===== src/rtl/ascii_uart_tx_pkg.sv =====
// ascii_uart_tx_pkg: shared FSM encoding and frame constants for the ASCII UART transmitter.
package ascii_uart_tx_pkg;
    typedef enum logic [2:0] {
        S_IDLE   = 3'd0,
        S_START  = 3'd1,
        S_DATA   = 3'd2,
        S_PARITY = 3'd3,
        S_STOP   = 3'd4
    } state_t;
    localparam logic UART_IDLE_LEVEL = 1'b1;
    localparam int DATA_BITS = 8;
endpackage


===== src/rtl/ascii_uart_tx_char_fifo.sv =====
// char_fifo: synchronous FIFO with push/pop/full/empty/count; push while full is ignored even alongside a pop.
module char_fifo
    import ascii_uart_tx_pkg::*;
#(
    parameter int WIDTH = DATA_BITS,
    parameter int DEPTH = 4
) (
    input  logic             clk,
    input  logic             reset,
    input  logic             push,
    input  logic             pop,
    input  logic [WIDTH-1:0] din,
    output logic [WIDTH-1:0] dout,
    output logic             full,
    output logic             empty,
    output logic [4:0]       count
);
    localparam int AW = $clog2(DEPTH);
    logic [WIDTH-1:0] mem [DEPTH];
    logic [AW-1:0] wp, rp;
    logic do_push, do_pop;
    assign full    = count == 5'(DEPTH);
    assign empty   = count == 5'd0;
    assign do_push = push && !full;
    assign do_pop  = pop && !empty;
    assign dout    = mem[rp];
    always_ff @(posedge clk) begin
        if (reset) begin
            wp    <= '0;
            rp    <= '0;
            count <= '0;
        end else begin
            if (do_push) begin
                mem[wp] <= din;
                wp      <= wp + AW'(1);
            end
            if (do_pop) rp <= rp + AW'(1);
            count <= count + 5'(do_push) - 5'(do_pop);
        end
    end
endmodule


===== src/rtl/ascii_uart_tx.sv =====
// ascii_uart_tx: buffered 8N1 UART transmitter for the character sequencer stream.
// Define ASCII_UART_TX_PARITY_EN to add an even-parity bit (11-bit frame).
module ascii_uart_tx
    import ascii_uart_tx_pkg::*;
#(
    parameter int CLKS_PER_BIT = 16,
    parameter int FIFO_DEPTH   = 4
) (
    input  logic       clk,
    input  logic       reset,
    input  logic [7:0] char_in,
    input  logic       char_valid,
    output logic       char_ready,
    output logic       tx,
    output logic       busy,
    output logic [4:0] fifo_count
);
`ifdef ASCII_UART_TX_PARITY_EN
    localparam state_t AFTER_DATA = S_PARITY;
`else
    localparam state_t AFTER_DATA = S_STOP;
`endif
    state_t state, state_d;
    logic [7:0] cnt, cnt_d;
    logic [2:0] idx, idx_d;
    logic [DATA_BITS-1:0] data, head;
    logic tx_d, pop, last, full, empty;

    char_fifo #(.WIDTH(DATA_BITS), .DEPTH(FIFO_DEPTH)) u_fifo (
        .clk(clk), .reset(reset), .push(char_valid), .pop(pop), .din(char_in),
        .dout(head), .full(full), .empty(empty), .count(fifo_count)
    );

    assign char_ready = !full;
    assign busy       = (state != S_IDLE) || (fifo_count != 5'd0);
    assign last       = cnt == 8'(CLKS_PER_BIT - 1);

    always_ff @(posedge clk) begin
        if (reset) begin
            state <= S_IDLE;
            cnt   <= '0;
            idx   <= '0;
            tx    <= UART_IDLE_LEVEL;
        end else begin
            state <= state_d;
            cnt   <= cnt_d;
            idx   <= idx_d;
            tx    <= tx_d;
            if (pop) data <= head;
        end
    end

    always_comb begin
        state_d = state;
        case (state)
            S_IDLE:   state_d = empty ? S_IDLE : S_START;
            S_START:  state_d = last ? S_DATA : S_START;
            S_DATA:   state_d = (last && idx == 3'(DATA_BITS - 1)) ? AFTER_DATA : S_DATA;
`ifdef ASCII_UART_TX_PARITY_EN
            S_PARITY: state_d = last ? S_STOP : S_PARITY;
`endif
            S_STOP:   state_d = last ? S_IDLE : S_STOP;
            default:  state_d = S_IDLE;
        endcase
    end

    // tx is computed from the upcoming state so the registered pin lines up with the state
    always_comb begin
        pop   = (state == S_IDLE) && !empty;
        cnt_d = (state_d != state || last) ? 8'd0 : cnt + 8'd1;
        idx_d = (state == S_DATA && last) ? idx + 3'd1 : idx;
`ifdef ASCII_UART_TX_PARITY_EN
        tx_d  = state_d == S_START  ? 1'b0 :
                state_d == S_DATA   ? data[idx_d] :
                state_d == S_PARITY ? ^data : UART_IDLE_LEVEL;
`else
        tx_d  = state_d == S_START ? 1'b0 :
                state_d == S_DATA  ? data[idx_d] : UART_IDLE_LEVEL;
`endif
    end
endmodule

===== config.mk =====
export PLATFORM = asap7
export DESIGN_NAME = ascii_uart_tx
export DESIGN_NICKNAME = d
export VERILOG_FILES = /design/src/rtl/ascii_uart_tx_pkg.sv /design/src/rtl/ascii_uart_tx_char_fifo.sv /design/src/rtl/ascii_uart_tx.sv
export SDC_FILE = /design/constraint.sdc
export NUM_CORES = 1
export LEC_CHECK = 0
export BUFFER_PORTS_ARGS = -buffer_cell BUFx4_ASAP7_75t_R
export CAP_MARGIN = 40
export CELL_PAD_IN_SITES_DETAIL_PLACEMENT = 1
export CELL_PAD_IN_SITES_GLOBAL_PLACEMENT = 1
export CORE_MARGIN = 1.5
export CORE_UTILIZATION = 32
export CORNER = WC
export DETAILED_ROUTE_END_ITERATION = 16
export GPL_ROUTABILITY_DRIVEN = 0
export HOLD_SLACK_MARGIN = 6.0
export MAX_ROUTING_LAYER = M5
export PLACE_DENSITY_LB_ADDON = 0.1
export SLEW_MARGIN = 20
export SYNTH_ARGS = -nofsm -noshare
export SYNTH_HDL_FRONTEND = slang
export SYNTH_SLANG_ARGS = --single-unit

===== constraint.sdc =====
# times in ps, capacitances in fF
create_clock -name clk -period 700 [get_ports clk]
set_input_delay 35 -clock clk [delete_from_list [all_inputs] [get_ports clk]]
set_output_delay 35 -clock clk [all_outputs]
set_load 10 [all_outputs]

==> impl_metrics.py, run 1 <==
metrics = {
    "run_status": {
        "status": "completed",
    },
    "synthesis": {
        "synthCells": 343,
        "ys_warn_count": 1,
        "ys_ff_latch": 64,
        "synth.distinct_cells": 32,
        "syn-num-nets": 355,
        "seq_area_frac_synth": 0.4199,
        "synth_area_per_cell_um2": 0.1296,
        "syn_area_um2": 44.44,
    },
    "power_and_ir_drop": {
        "cellLeakagePower_uw": 0.5866,
        "cellPowerDensity_nw_per_um2": 8919,
        "ir_worst_vdd_uv": 2165,
        "power_uw": 456.5,
    },
    "die": {
        "rows": 43,
        "core-area_um2": 136.7,
        "dieArea_um2": 218.6,
        "die_x_um": 14.78,
        "fp.dieH_um": 14.78,
        "initial_core_util": 0.3252,
        "io_pins": 19,
    },
    "grt": {
        "grt_pass1_wl_um": 1324,
        "first_global_vias": 2753,
        "grt.total_usage": 0.06335,
        "grt_overflow": 0,
        "grt_max_degree": 23,
    },
    "timing": {
        "setup_viol": 0,
        "final_max_slew_viol_count": 0,
        "rsz0062_at_grt": "no",
        "fin_crit_sh": 0.8016,
        "maxSlewHeadroom": 0.2629,
        "clock_skew_ps": 6.325,
        "holdWs_ps": 13.49,
        "timing.fmax_mhz": 1782,
        "fin_tns_setup_ps": 0,
        "tightest_slew_ps": 235.9,
        "fin_crit_ps": 561.1,
        "finalHoldViolations": 0,
    },
    "cts": {
        "clk_pin_slew_ps": 35,
        "numCtsBuffers": 9,
        "clock_latency_ps": 92,
        "cts-resized-gates": 0,
        "clk_path_buf_depth": 2,
        "clock-sinks": 64,
        "root_buffer": "BUFx4",
        "cts_hold_buf": 10,
        "postCtsSetupBuffers": 0,
        "htreeDepth": 3,
        "cts_tree": "done",
    },
    "cells_and_area": {
        "fin_cells": 462,
        "final_nets": 383,
        "area_growth_pct": 15.16,
        "layout_commonest_cell": "DFFHQNx1",
        "antennaDiodeCount": 0,
        "most-common-layout-cells": "64 x DFFHQNx1, 46 x AO21x1, 38 x NOR2x1",
        "drive_gt1_frac": 0.3245,
    },
    "drt": {
        "vias_per_cell": 6.117,
        "drc": 0,
        "drt_iter0_drc": 83,
        "wirelength_um": 815,
        "detail_route.wl_per_cell_um": 1.764,
        "ant_nets": 0,
        "dr_wl_m3_um": 375,
        "wl_m2_um": 378,
        "wl_m4_um": 29,
        "num_vias": 2826,
        "firstDrtPassIters": 3,
    },
    "setup_path": {
        "timing.rr.start": "u_fifo.count[1]",
        "reg2reg_to": "u_fifo.count[4]",
        "r2r_cells": 9,
        "path_max_fanout": 10,
        "cp_data_required_time_ps": 777,
        "rrSetupSlack_ps": 139,
        "start_kind": "flip-flop",
        "arrival_ps": 638,
        "end_kind": "flip-flop",
        "crit_type": "flip-flop to flip-flop",
    },
    "place": {
        "hpwl_um": 546.3,
        "io_buffer_count": 18,
        "dp_cells": 430,
    },
    "hold_path": {
        "hold_end": "u_fifo.mem[0][1]",
        "holdPathStages": 3,
        "hold_path_class": "primary input to flip-flop",
        "min_from": "char_in[1]",
    },
    "job": {
        "cap_violations": 0,
    },
}
==> sequential cells by signal, summed over array words and instances, names as in the netlist <==
| name | count |
|---|---|
| u_fifo.rp | 2 |
| u_fifo.count | 5 |
| data | 8 |
| idx | 3 |
| u_fifo.mem | 32 |
| cnt | 8 |
| u_fifo.wp | 2 |
| tx | 1 |
| state | 3 |
==> how the worst max path moves through the flow <==
stage	cells after the start	endpoint	startpoint
after detailed placement	9	u_fifo.count[4]	u_fifo.count[1]
after global placement	9	u_fifo.count[4]	u_fifo.count[1]
after CTS	9	u_fifo.count[4]	u_fifo.count[1]
final	9	u_fifo.count[4]	u_fifo.count[1]
after global routing	9	u_fifo.count[4]	u_fifo.count[1]
after floorplan	10	u_fifo.count[4]	u_fifo.count[1]
==> per-layer routing <==
metal / part of all wire / global-route usage / vias to the layer above
M1: - / - / 1207
M2: 0.46 / 0.1081 / 1534
M3: 0.46 / 0.09138 / 60
M4: 0.036 / 0.01562 / 25
M5: 0.039 / 0.02366 / 0
M6: 0 / - / 0
M7: 0 / - / -
==> worst max-delay path: stages (launching register included) <==
cell	delay, ps
DFFHQNx1	121
AND5x1	60
OR3x1	52
BUFx2	53
OR2x2	48
FAx1	59
NOR2x1	29
AO32x1	52
XNOR2x2	44
AND2x2	28
==> logic make-up (layout without fill, tap and decap cells) <==
kind of cell	Yosys count	count (layout)	share of synthesized area
xor gates and xnor gates	15	15	0.05413
buffers and inverters	50	83	0.06496
AOI/OAI and AO/OA	86	86	0.1985
adders and majority gates	1	1	0.004593
and+or+nand+nor	127	127	0.2579
DFF	64	64	0.4199
==> final cells by class <==
type	instances	area, um^2
repair buffers	36	3.237
multi-input cells	229	22.89
well taps	86	2.508
clock inverters	1	0.07290
clock buffers	15	2.435
inverters	31	1.371
flip-flops and latches	64	18.66
fillers	794	85.50
==> report_power, final <==
part           internal, uW  leakage (uW)  switching (uW)
logic                   107         0.348            81.1
clock network          54.2        0.0480            32.2
registers               150         0.191            30.7
==> metrics by stage <==
step / utilization / setup slack [ps] / instance area (um^2)
2_1_floorplan: - / 113.6 / 44.44
3_3_place_gp: 0.3469 / 138.3 / 47.41
3_5_place_dp: 0.3469 / 133.1 / 47.41
4_1_cts: 0.3706 / 135.3 / 50.65
5_1_grt: 0.3744 / 115.3 / 51.18
6_report: 0.3744 / 138.9 / 51.18
==> Yosys cell counts (all sizes together) <==
library cell,n,share of area
AOI211,1,0.0039
DFFHQN,64,0.42
NAND2,19,0.037
AO21,46,0.091
OA211,17,0.045
XOR2,4,0.014
NOR3,1,0.0036
OR4,5,0.012
OA21,2,0.0046
AO32,3,0.0079
AND2,26,0.051
AOI21,10,0.026
OAI21,4,0.010
AND4,5,0.012
AO222,1,0.0039
AND5,2,0.0052
XNOR2,11,0.040
OR3,14,0.028
OR2,4,0.0079
NOR2,38,0.075
INV,31,0.031
AND3,12,0.024
OR5,1,0.0026
OA22,1,0.0033
AO22,1,0.0030
FA,1,0.0046
BUF,19,0.034
(Power assumes the default switching activity.)
==> run 2, diff against run 1 <==
- clock period: 700 -> 550 ps (I/O delays scaled with it)
==> run 2 against run 1 <==
Power grew 22%. Highest routed layer unchanged. Utilization rose by 0.41 points. Sequential power is 24% higher. Sequential share of layout area shrank 0.39 points. Global-route usage grew 0.19 points. Largest cell class unchanged. Via count is 1.8% higher. Cell count rose by 3.9%. Register-to-register slack worse by 98 ps.
==> impl_metrics.py, run 2 (synthesis results as in run 1) <==
metrics = {
    "timing": {
        "timing.fmax_mhz": 1962,
        "clock_skew_ps": 6.418,
        "rsz0062_at_grt": "no",
        "fin_crit_sh": 0.9265,
        "fin_tns_setup_ps": 0,
        "holdWs_ps": 27.60,
        "fin_crit_ps": 509.6,
        "finalHoldViolations": 0,
        "setup_viol": 0,
        "final_max_slew_viol_count": 0,
        "tightest_slew_ps": 198.1,
        "maxSlewHeadroom": 0.3808,
    },
    "power_and_ir_drop": {
        "cellPowerDensity_nw_per_um2": 10800,
        "power_uw": 558.8,
        "ir_worst_vdd_uv": 2219,
        "cellLeakagePower_uw": 0.5877,
    },
    "cells_and_area": {
        "area_growth_pct": 16.40,
        "top_register": "u_fifo.mem",
        "most-common-layout-cells": "64 x DFFHQNx1, 46 x AO21x1, 38 x NOR2x1, 38 x BUFx2, 30 x INVx1",
        "top_regs": "u_fifo.mem x32, cnt x8, data x8",
        "antennaDiodeCount": 0,
        "final_nets": 401,
        "drive_gt1_frac": 0.3553,
        "largest_reg_flops": 32,
        "fillCellCount": 830,
        "layout_commonest_cell": "DFFHQNx1",
    },
    "drt": {
        "ant_nets": 0,
        "detail_route.wl_per_cell_um": 1.735,
        "wirelength_um": 833,
        "drc": 0,
        "firstDrtPassIters": 3,
        "vias_per_cell": 5.996,
        "drt_iter0_drc": 60,
        "num_vias": 2878,
    },
    "grt": {
        "grt.total_usage": 0.06526,
        "grt_max_degree": 28,
        "grt_pass1_wl_um": 1359,
        "grt_overflow": 0,
        "first_global_vias": 2871,
    },
    "setup_path": {
        "startpoint": "u_fifo.count[0]",
        "reg2reg_to": "u_fifo.count[4]",
        "rrSetupSlack_ps": 40,
        "crit_end": "u_fifo.count[4]",
        "start_kind": "flip-flop",
        "path_max_fanout": 10,
        "crit_type": "flip-flop to flip-flop",
        "r2r_cells": 9,
        "end_kind": "flip-flop",
        "timing.rr.start": "u_fifo.count[0]",
        "cp_data_required_time_ps": 626,
        "arrival_ps": 585,
    },
    "die": {
        "io_pins": 19,
        "fp.dieH_um": 14.78,
        "die_x_um": 14.78,
        "dieArea_um2": 218.6,
        "initial_core_util": 0.3252,
        "core-area_um2": 136.7,
        "rows": 43,
    },
    "place": {
        "io_buffer_count": 18,
        "hpwl_um": 564,
    },
    "cts": {
        "clock_latency_ps": 90,
        "clk_path_buf_depth": 2,
        "root_buffer": "BUFx4",
        "numCtsBuffers": 9,
        "clk_pin_slew_ps": 33,
        "clock-sinks": 64,
        "postCtsSetupBuffers": 0,
        "cts_tree": "done",
        "htreeDepth": 3,
    },
    "job": {
        "cap_violations": 0,
    },
    "run_status": {
        "status": "completed",
    },
    "hold_path": {
        "hold_path_class": "primary input to flip-flop",
    },
}
## run 2: cell count changes in the layout (fill, tap and decap cells not counted)
cell,delta
AND2x2,-1
AND2x4,+1
BUFx2,+22
BUFx3,-1
BUFx24,-2
BUFx6f,-1
## run 2: critical path, cell delays in order, from the launching register on
cell	delay (ps)
DFFHQNx1	90
AND5x1	48
OR3x1	50
BUFx2	52
OR2x2	47
FAx1	55
NOR2x1	28
AO32x1	52
XNOR2x2	44
AND2x2	28
## run 2: where the power goes
| part | switching [uW] | internal, uW | leakage [uW] |
|---|---|---|---|
| clock | 38.1 | 43.3 | 0.0301 |
| sequential | 32.4 | 192 | 0.191 |
| combinational | 112 | 141 | 0.367 |
| total | 183 | 375 | 0.588 |
## run 2: routing by layer
layer | global-route usage | routed length, um | share of wire | up-vias
M7 | - | 0 | 0 | -
M3 | 0.09308 | 374 | 0.45 | 69
M2 | 0.1137 | 394 | 0.47 | 1541
M1 | - | - | - | 1243
M4 | 0.01654 | 34 | 0.041 | 25
M5 | 0.02271 | 29 | 0.035 | 0
M6 | - | 0 | 0 | 0
## run 2: layout make-up
type,instances,area (um^2),area share
clock buffers,15,1.706,0.03298
repair buffers,54,4.461,0.08625
flip-flops and latches,64,18.66,0.3608
inverters,31,1.371,0.02649
multi-input cells,229,22.95,0.4436
well taps,86,2.508,0.04848
clock inverters,1,0.07290,0.001409
## run 2: what timing repair did
item / CTS / global route
resized for setup: 0 / 0
endpoints found under the hold margin: 37 / 4
hold buffers: 19 / 1
## run 2: worst min-delay path by stage
stage	startpoint	to	cells after the start
after floorplan	char_in[0]	u_fifo.mem[0][0]	1
after global placement	reset	state[2]	2
after detailed placement	reset	state[2]	2
after CTS	char_in[4]	u_fifo.mem[0][4]	3
after global routing	reset	state[2]	4
final	reset	u_fifo.count[1]	4
## run 2: per-stage QoR
step	area (um^2)	setup slack, ps	utilization	cells
2_1_floorplan	44.57	-19.68	-	343
3_3_place_gp	48.49	42.60	0.3548	444
3_5_place_dp	48.49	33.84	0.3548	444
4_1_cts	51.66	35.46	0.3780	479
5_1_grt	51.73	17.22	0.3785	480
6_report	51.73	40.40	0.3785	480
==> run 3, diff against run 2 <==
- PLACE_DENSITY_LB_ADDON: 0.1 -> 0.05
==> run 3 against run 2 <==
Setup slack got worse by 0.28 ps. Clock skew is 0.36 ps higher. Utilization increased by 0.16 points. Register-to-register slack is essentially flat. First-iteration DRC count shrank 20%. Via count up 0.76%. Maximum frequency hardly changed. Global-route usage decreased by 0.066 points. Die area unchanged. Sequential share of layout area decreased by 0.15 points.
==> impl_metrics.py, run 3 (synthesis results as in run 1) <==
metrics = {
    "setup_path": {
        "end_kind": "flip-flop",
        "rrSetupSlack_ps": 40,
        "start_kind": "flip-flop",
        "critPathBufInv": 1,
        "worst-path-stages": 9,
        "path_cells": "AND5x1 -> OR3x1 -> BUFx2 -> OR2x2 -> FAx1 -> NOR2x1 -> AO32x1 -> XNOR2x2 -> AND2x2",
        "critical-path-max-stage-delay_ps": 91,
        "critPathTopFamily": "simple AND/OR/NAND/NOR gates",
        "path_max_fanout": 10,
        "crit_end": "u_fifo.count[4]",
        "startpoint": "u_fifo.count[0]",
        "cp_slowest_cell": "DFFHQNx1",
        "timing.rr.start": "u_fifo.count[0]",
        "arrival_ps": 586,
        "reg2reg_to": "u_fifo.count[4]",
        "r2r_cells": 9,
        "cp_data_required_time_ps": 626,
        "crit_type": "flip-flop to flip-flop",
    },
    "power_and_ir_drop": {
        "ir_worst_vdd_uv": 2259,
        "cellLeakagePower_uw": 0.5937,
        "internal-power_uw": 385.6,
        "pwr-share-clk": 0.162,
        "swShare": 0.3216,
        "p_seq_frac": 0.396,
        "comb_power_share": 0.442,
        "cellPowerDensity_nw_per_um2": 10960,
        "power_switching_uw": 183.1,
    },
    "cts": {
        "postCtsSetupBuffers": 0,
        "clock_latency_ps": 90,
        "cts_hold_buf": 19,
        "numCtsBuffers": 9,
        "root_buffer": "BUFx4",
        "clk_pin_slew_ps": 34,
        "clock-sinks": 64,
        "cts_tree": "done",
        "htreeDepth": 3,
        "clk_path_buf_depth": 2,
        "cts-resized-gates": 0,
    },
    "cells_and_area": {
        "antennaDiodeCount": 0,
        "fillCellCount": 820,
        "layout_commonest_cell": "DFFHQNx1",
        "final_nets": 400,
        "fin_cells": 479,
        "largest_reg_flops": 32,
        "drive_gt1_frac": 0.3537,
        "top_register": "u_fifo.mem",
        "multi_input_area_um2": 22.95,
        "most-common-layout-cells": "64 x DFFHQNx1, 46 x AO21x1, 38 x NOR2x1",
        "seq_area_um2": 18.66,
        "top_regs": "u_fifo.mem x32, cnt x8, data x8",
        "area_growth_pct": 16.90,
        "fin_util": 0.3801,
    },
    "grt": {
        "grt_max_degree": 23,
        "grt_pass1_wl_um": 1346,
        "grt.total_usage": 0.06460,
        "first_global_vias": 2829,
        "use_m3": 0.09392,
        "busiest_layer": "M2",
        "grt_overflow": 0,
        "m4_usage": 0.01341,
        "grt_util_m2": 0.1127,
    },
    "hold_path": {
        "holdPathStages": 4,
        "min_from": "reset",
        "hold_path_class": "primary input to flip-flop",
    },
    "drt": {
        "detail_route.wl_per_cell_um": 1.729,
        "drt_iter0_drc": 48,
        "vias_per_cell": 6.054,
        "ant_nets": 0,
        "drc": 0,
        "wirelength_um": 828,
        "num_vias": 2900,
        "firstDrtPassIters": 2,
        "wl_m2_um": 392,
        "dr_wl_m3_um": 385,
        "wl_m4_um": 24,
    },
    "place": {
        "io_buffer_count": 18,
        "hpwl_um": 562.1,
        "dp_cells": 444,
    },
    "die": {
        "die_x_um": 14.78,
        "initial_core_util": 0.3252,
        "rows": 43,
        "core-area_um2": 136.7,
        "io_pins": 19,
        "dieArea_um2": 218.6,
        "fp.dieH_um": 14.78,
    },
    "timing": {
        "clock_skew_ps": 6.779,
        "final_max_slew_viol_count": 0,
        "fin_crit_ps": 509.9,
        "maxSlewHeadroom": 0.3927,
        "tightest_slew_ps": 194.3,
        "finalHoldViolations": 0,
        "setup_viol": 0,
        "fin_crit_sh": 0.9270,
        "timing.fmax_mhz": 1961,
        "holdWs_ps": 29.50,
        "rsz0062_at_grt": "no",
    },
    "run_status": {
        "status": "completed",
    },
    "job": {
        "cap_violations": 0,
    },
}
-- run 3: area by class of cell --
cell class / instances / area share
tap: 86 / 0.04827
multi-input combinational: 229 / 0.4418
sequential: 64 / 0.3592
inverter: 31 / 0.02638
timing repair buffer: 53 / 0.08476
clock buffer: 16 / 0.03957
-- run 3: per-layer routing --
metal / part of all wire / up-vias
M1: - / 1241
M2: 0.47 / 1575
M3: 0.46 / 59
M4: 0.029 / 25
M5: 0.031 / 0
M6: 0 / 0
M7: 0 / -
-- run 3: worst min-delay path by stage --
| stage | end |
|---|---|
| finish | u_fifo.count[1] |
| floorplan | u_fifo.mem[0][0] |
| CTS | u_fifo.count[1] |
| detailed placement | state[2] |
| global route | u_fifo.count[1] |
| global placement | state[2] |
-- run 3: metrics by stage --
| step | instance area (um^2) | TNS [ps] | setup slack (ps) | power (uW) |
|---|---|---|---|---|
| floorplan | 44.57 | -29.98 | -19.68 | 450.8 |
| global placement | 48.51 | 0 | 39.27 | 482.3 |
| detailed placement | 48.51 | 0 | 32.93 | 482.1 |
| CTS | 51.95 | 0 | 34.23 | 575.6 |
| global route | 51.95 | 0 | 19.81 | 593.0 |
| finish | 51.95 | 0 | 40.13 | 569.2 |
-- run 3: worst register-to-register path: cells and delay by family, from the launching register on --
| kind | cells | stage delay (ps) |
|---|---|---|
| AO/OA/AOI/OAI | 1 | 52 |
| XOR/XNOR | 1 | 44 |
| adder cells (fa/ha/maj) | 1 | 54 |
| buffers and inverters | 1 | 53 |
| flip-flops | 1 | 91 |
| AND/OR/NAND/NOR | 5 | 202 |
-- run 3: power groups by stage --
stage / logic (uW) / registers [uW] / clock network, uW
after floorplan: 223 / 228 / 0
after global placement: 252 / 231 / 0
after detailed placement: 251 / 231 / 0
after CTS: 254 / 226 / 94.8
after global routing: 266 / 229 / 98.0
final: 251 / 225 / 92.3
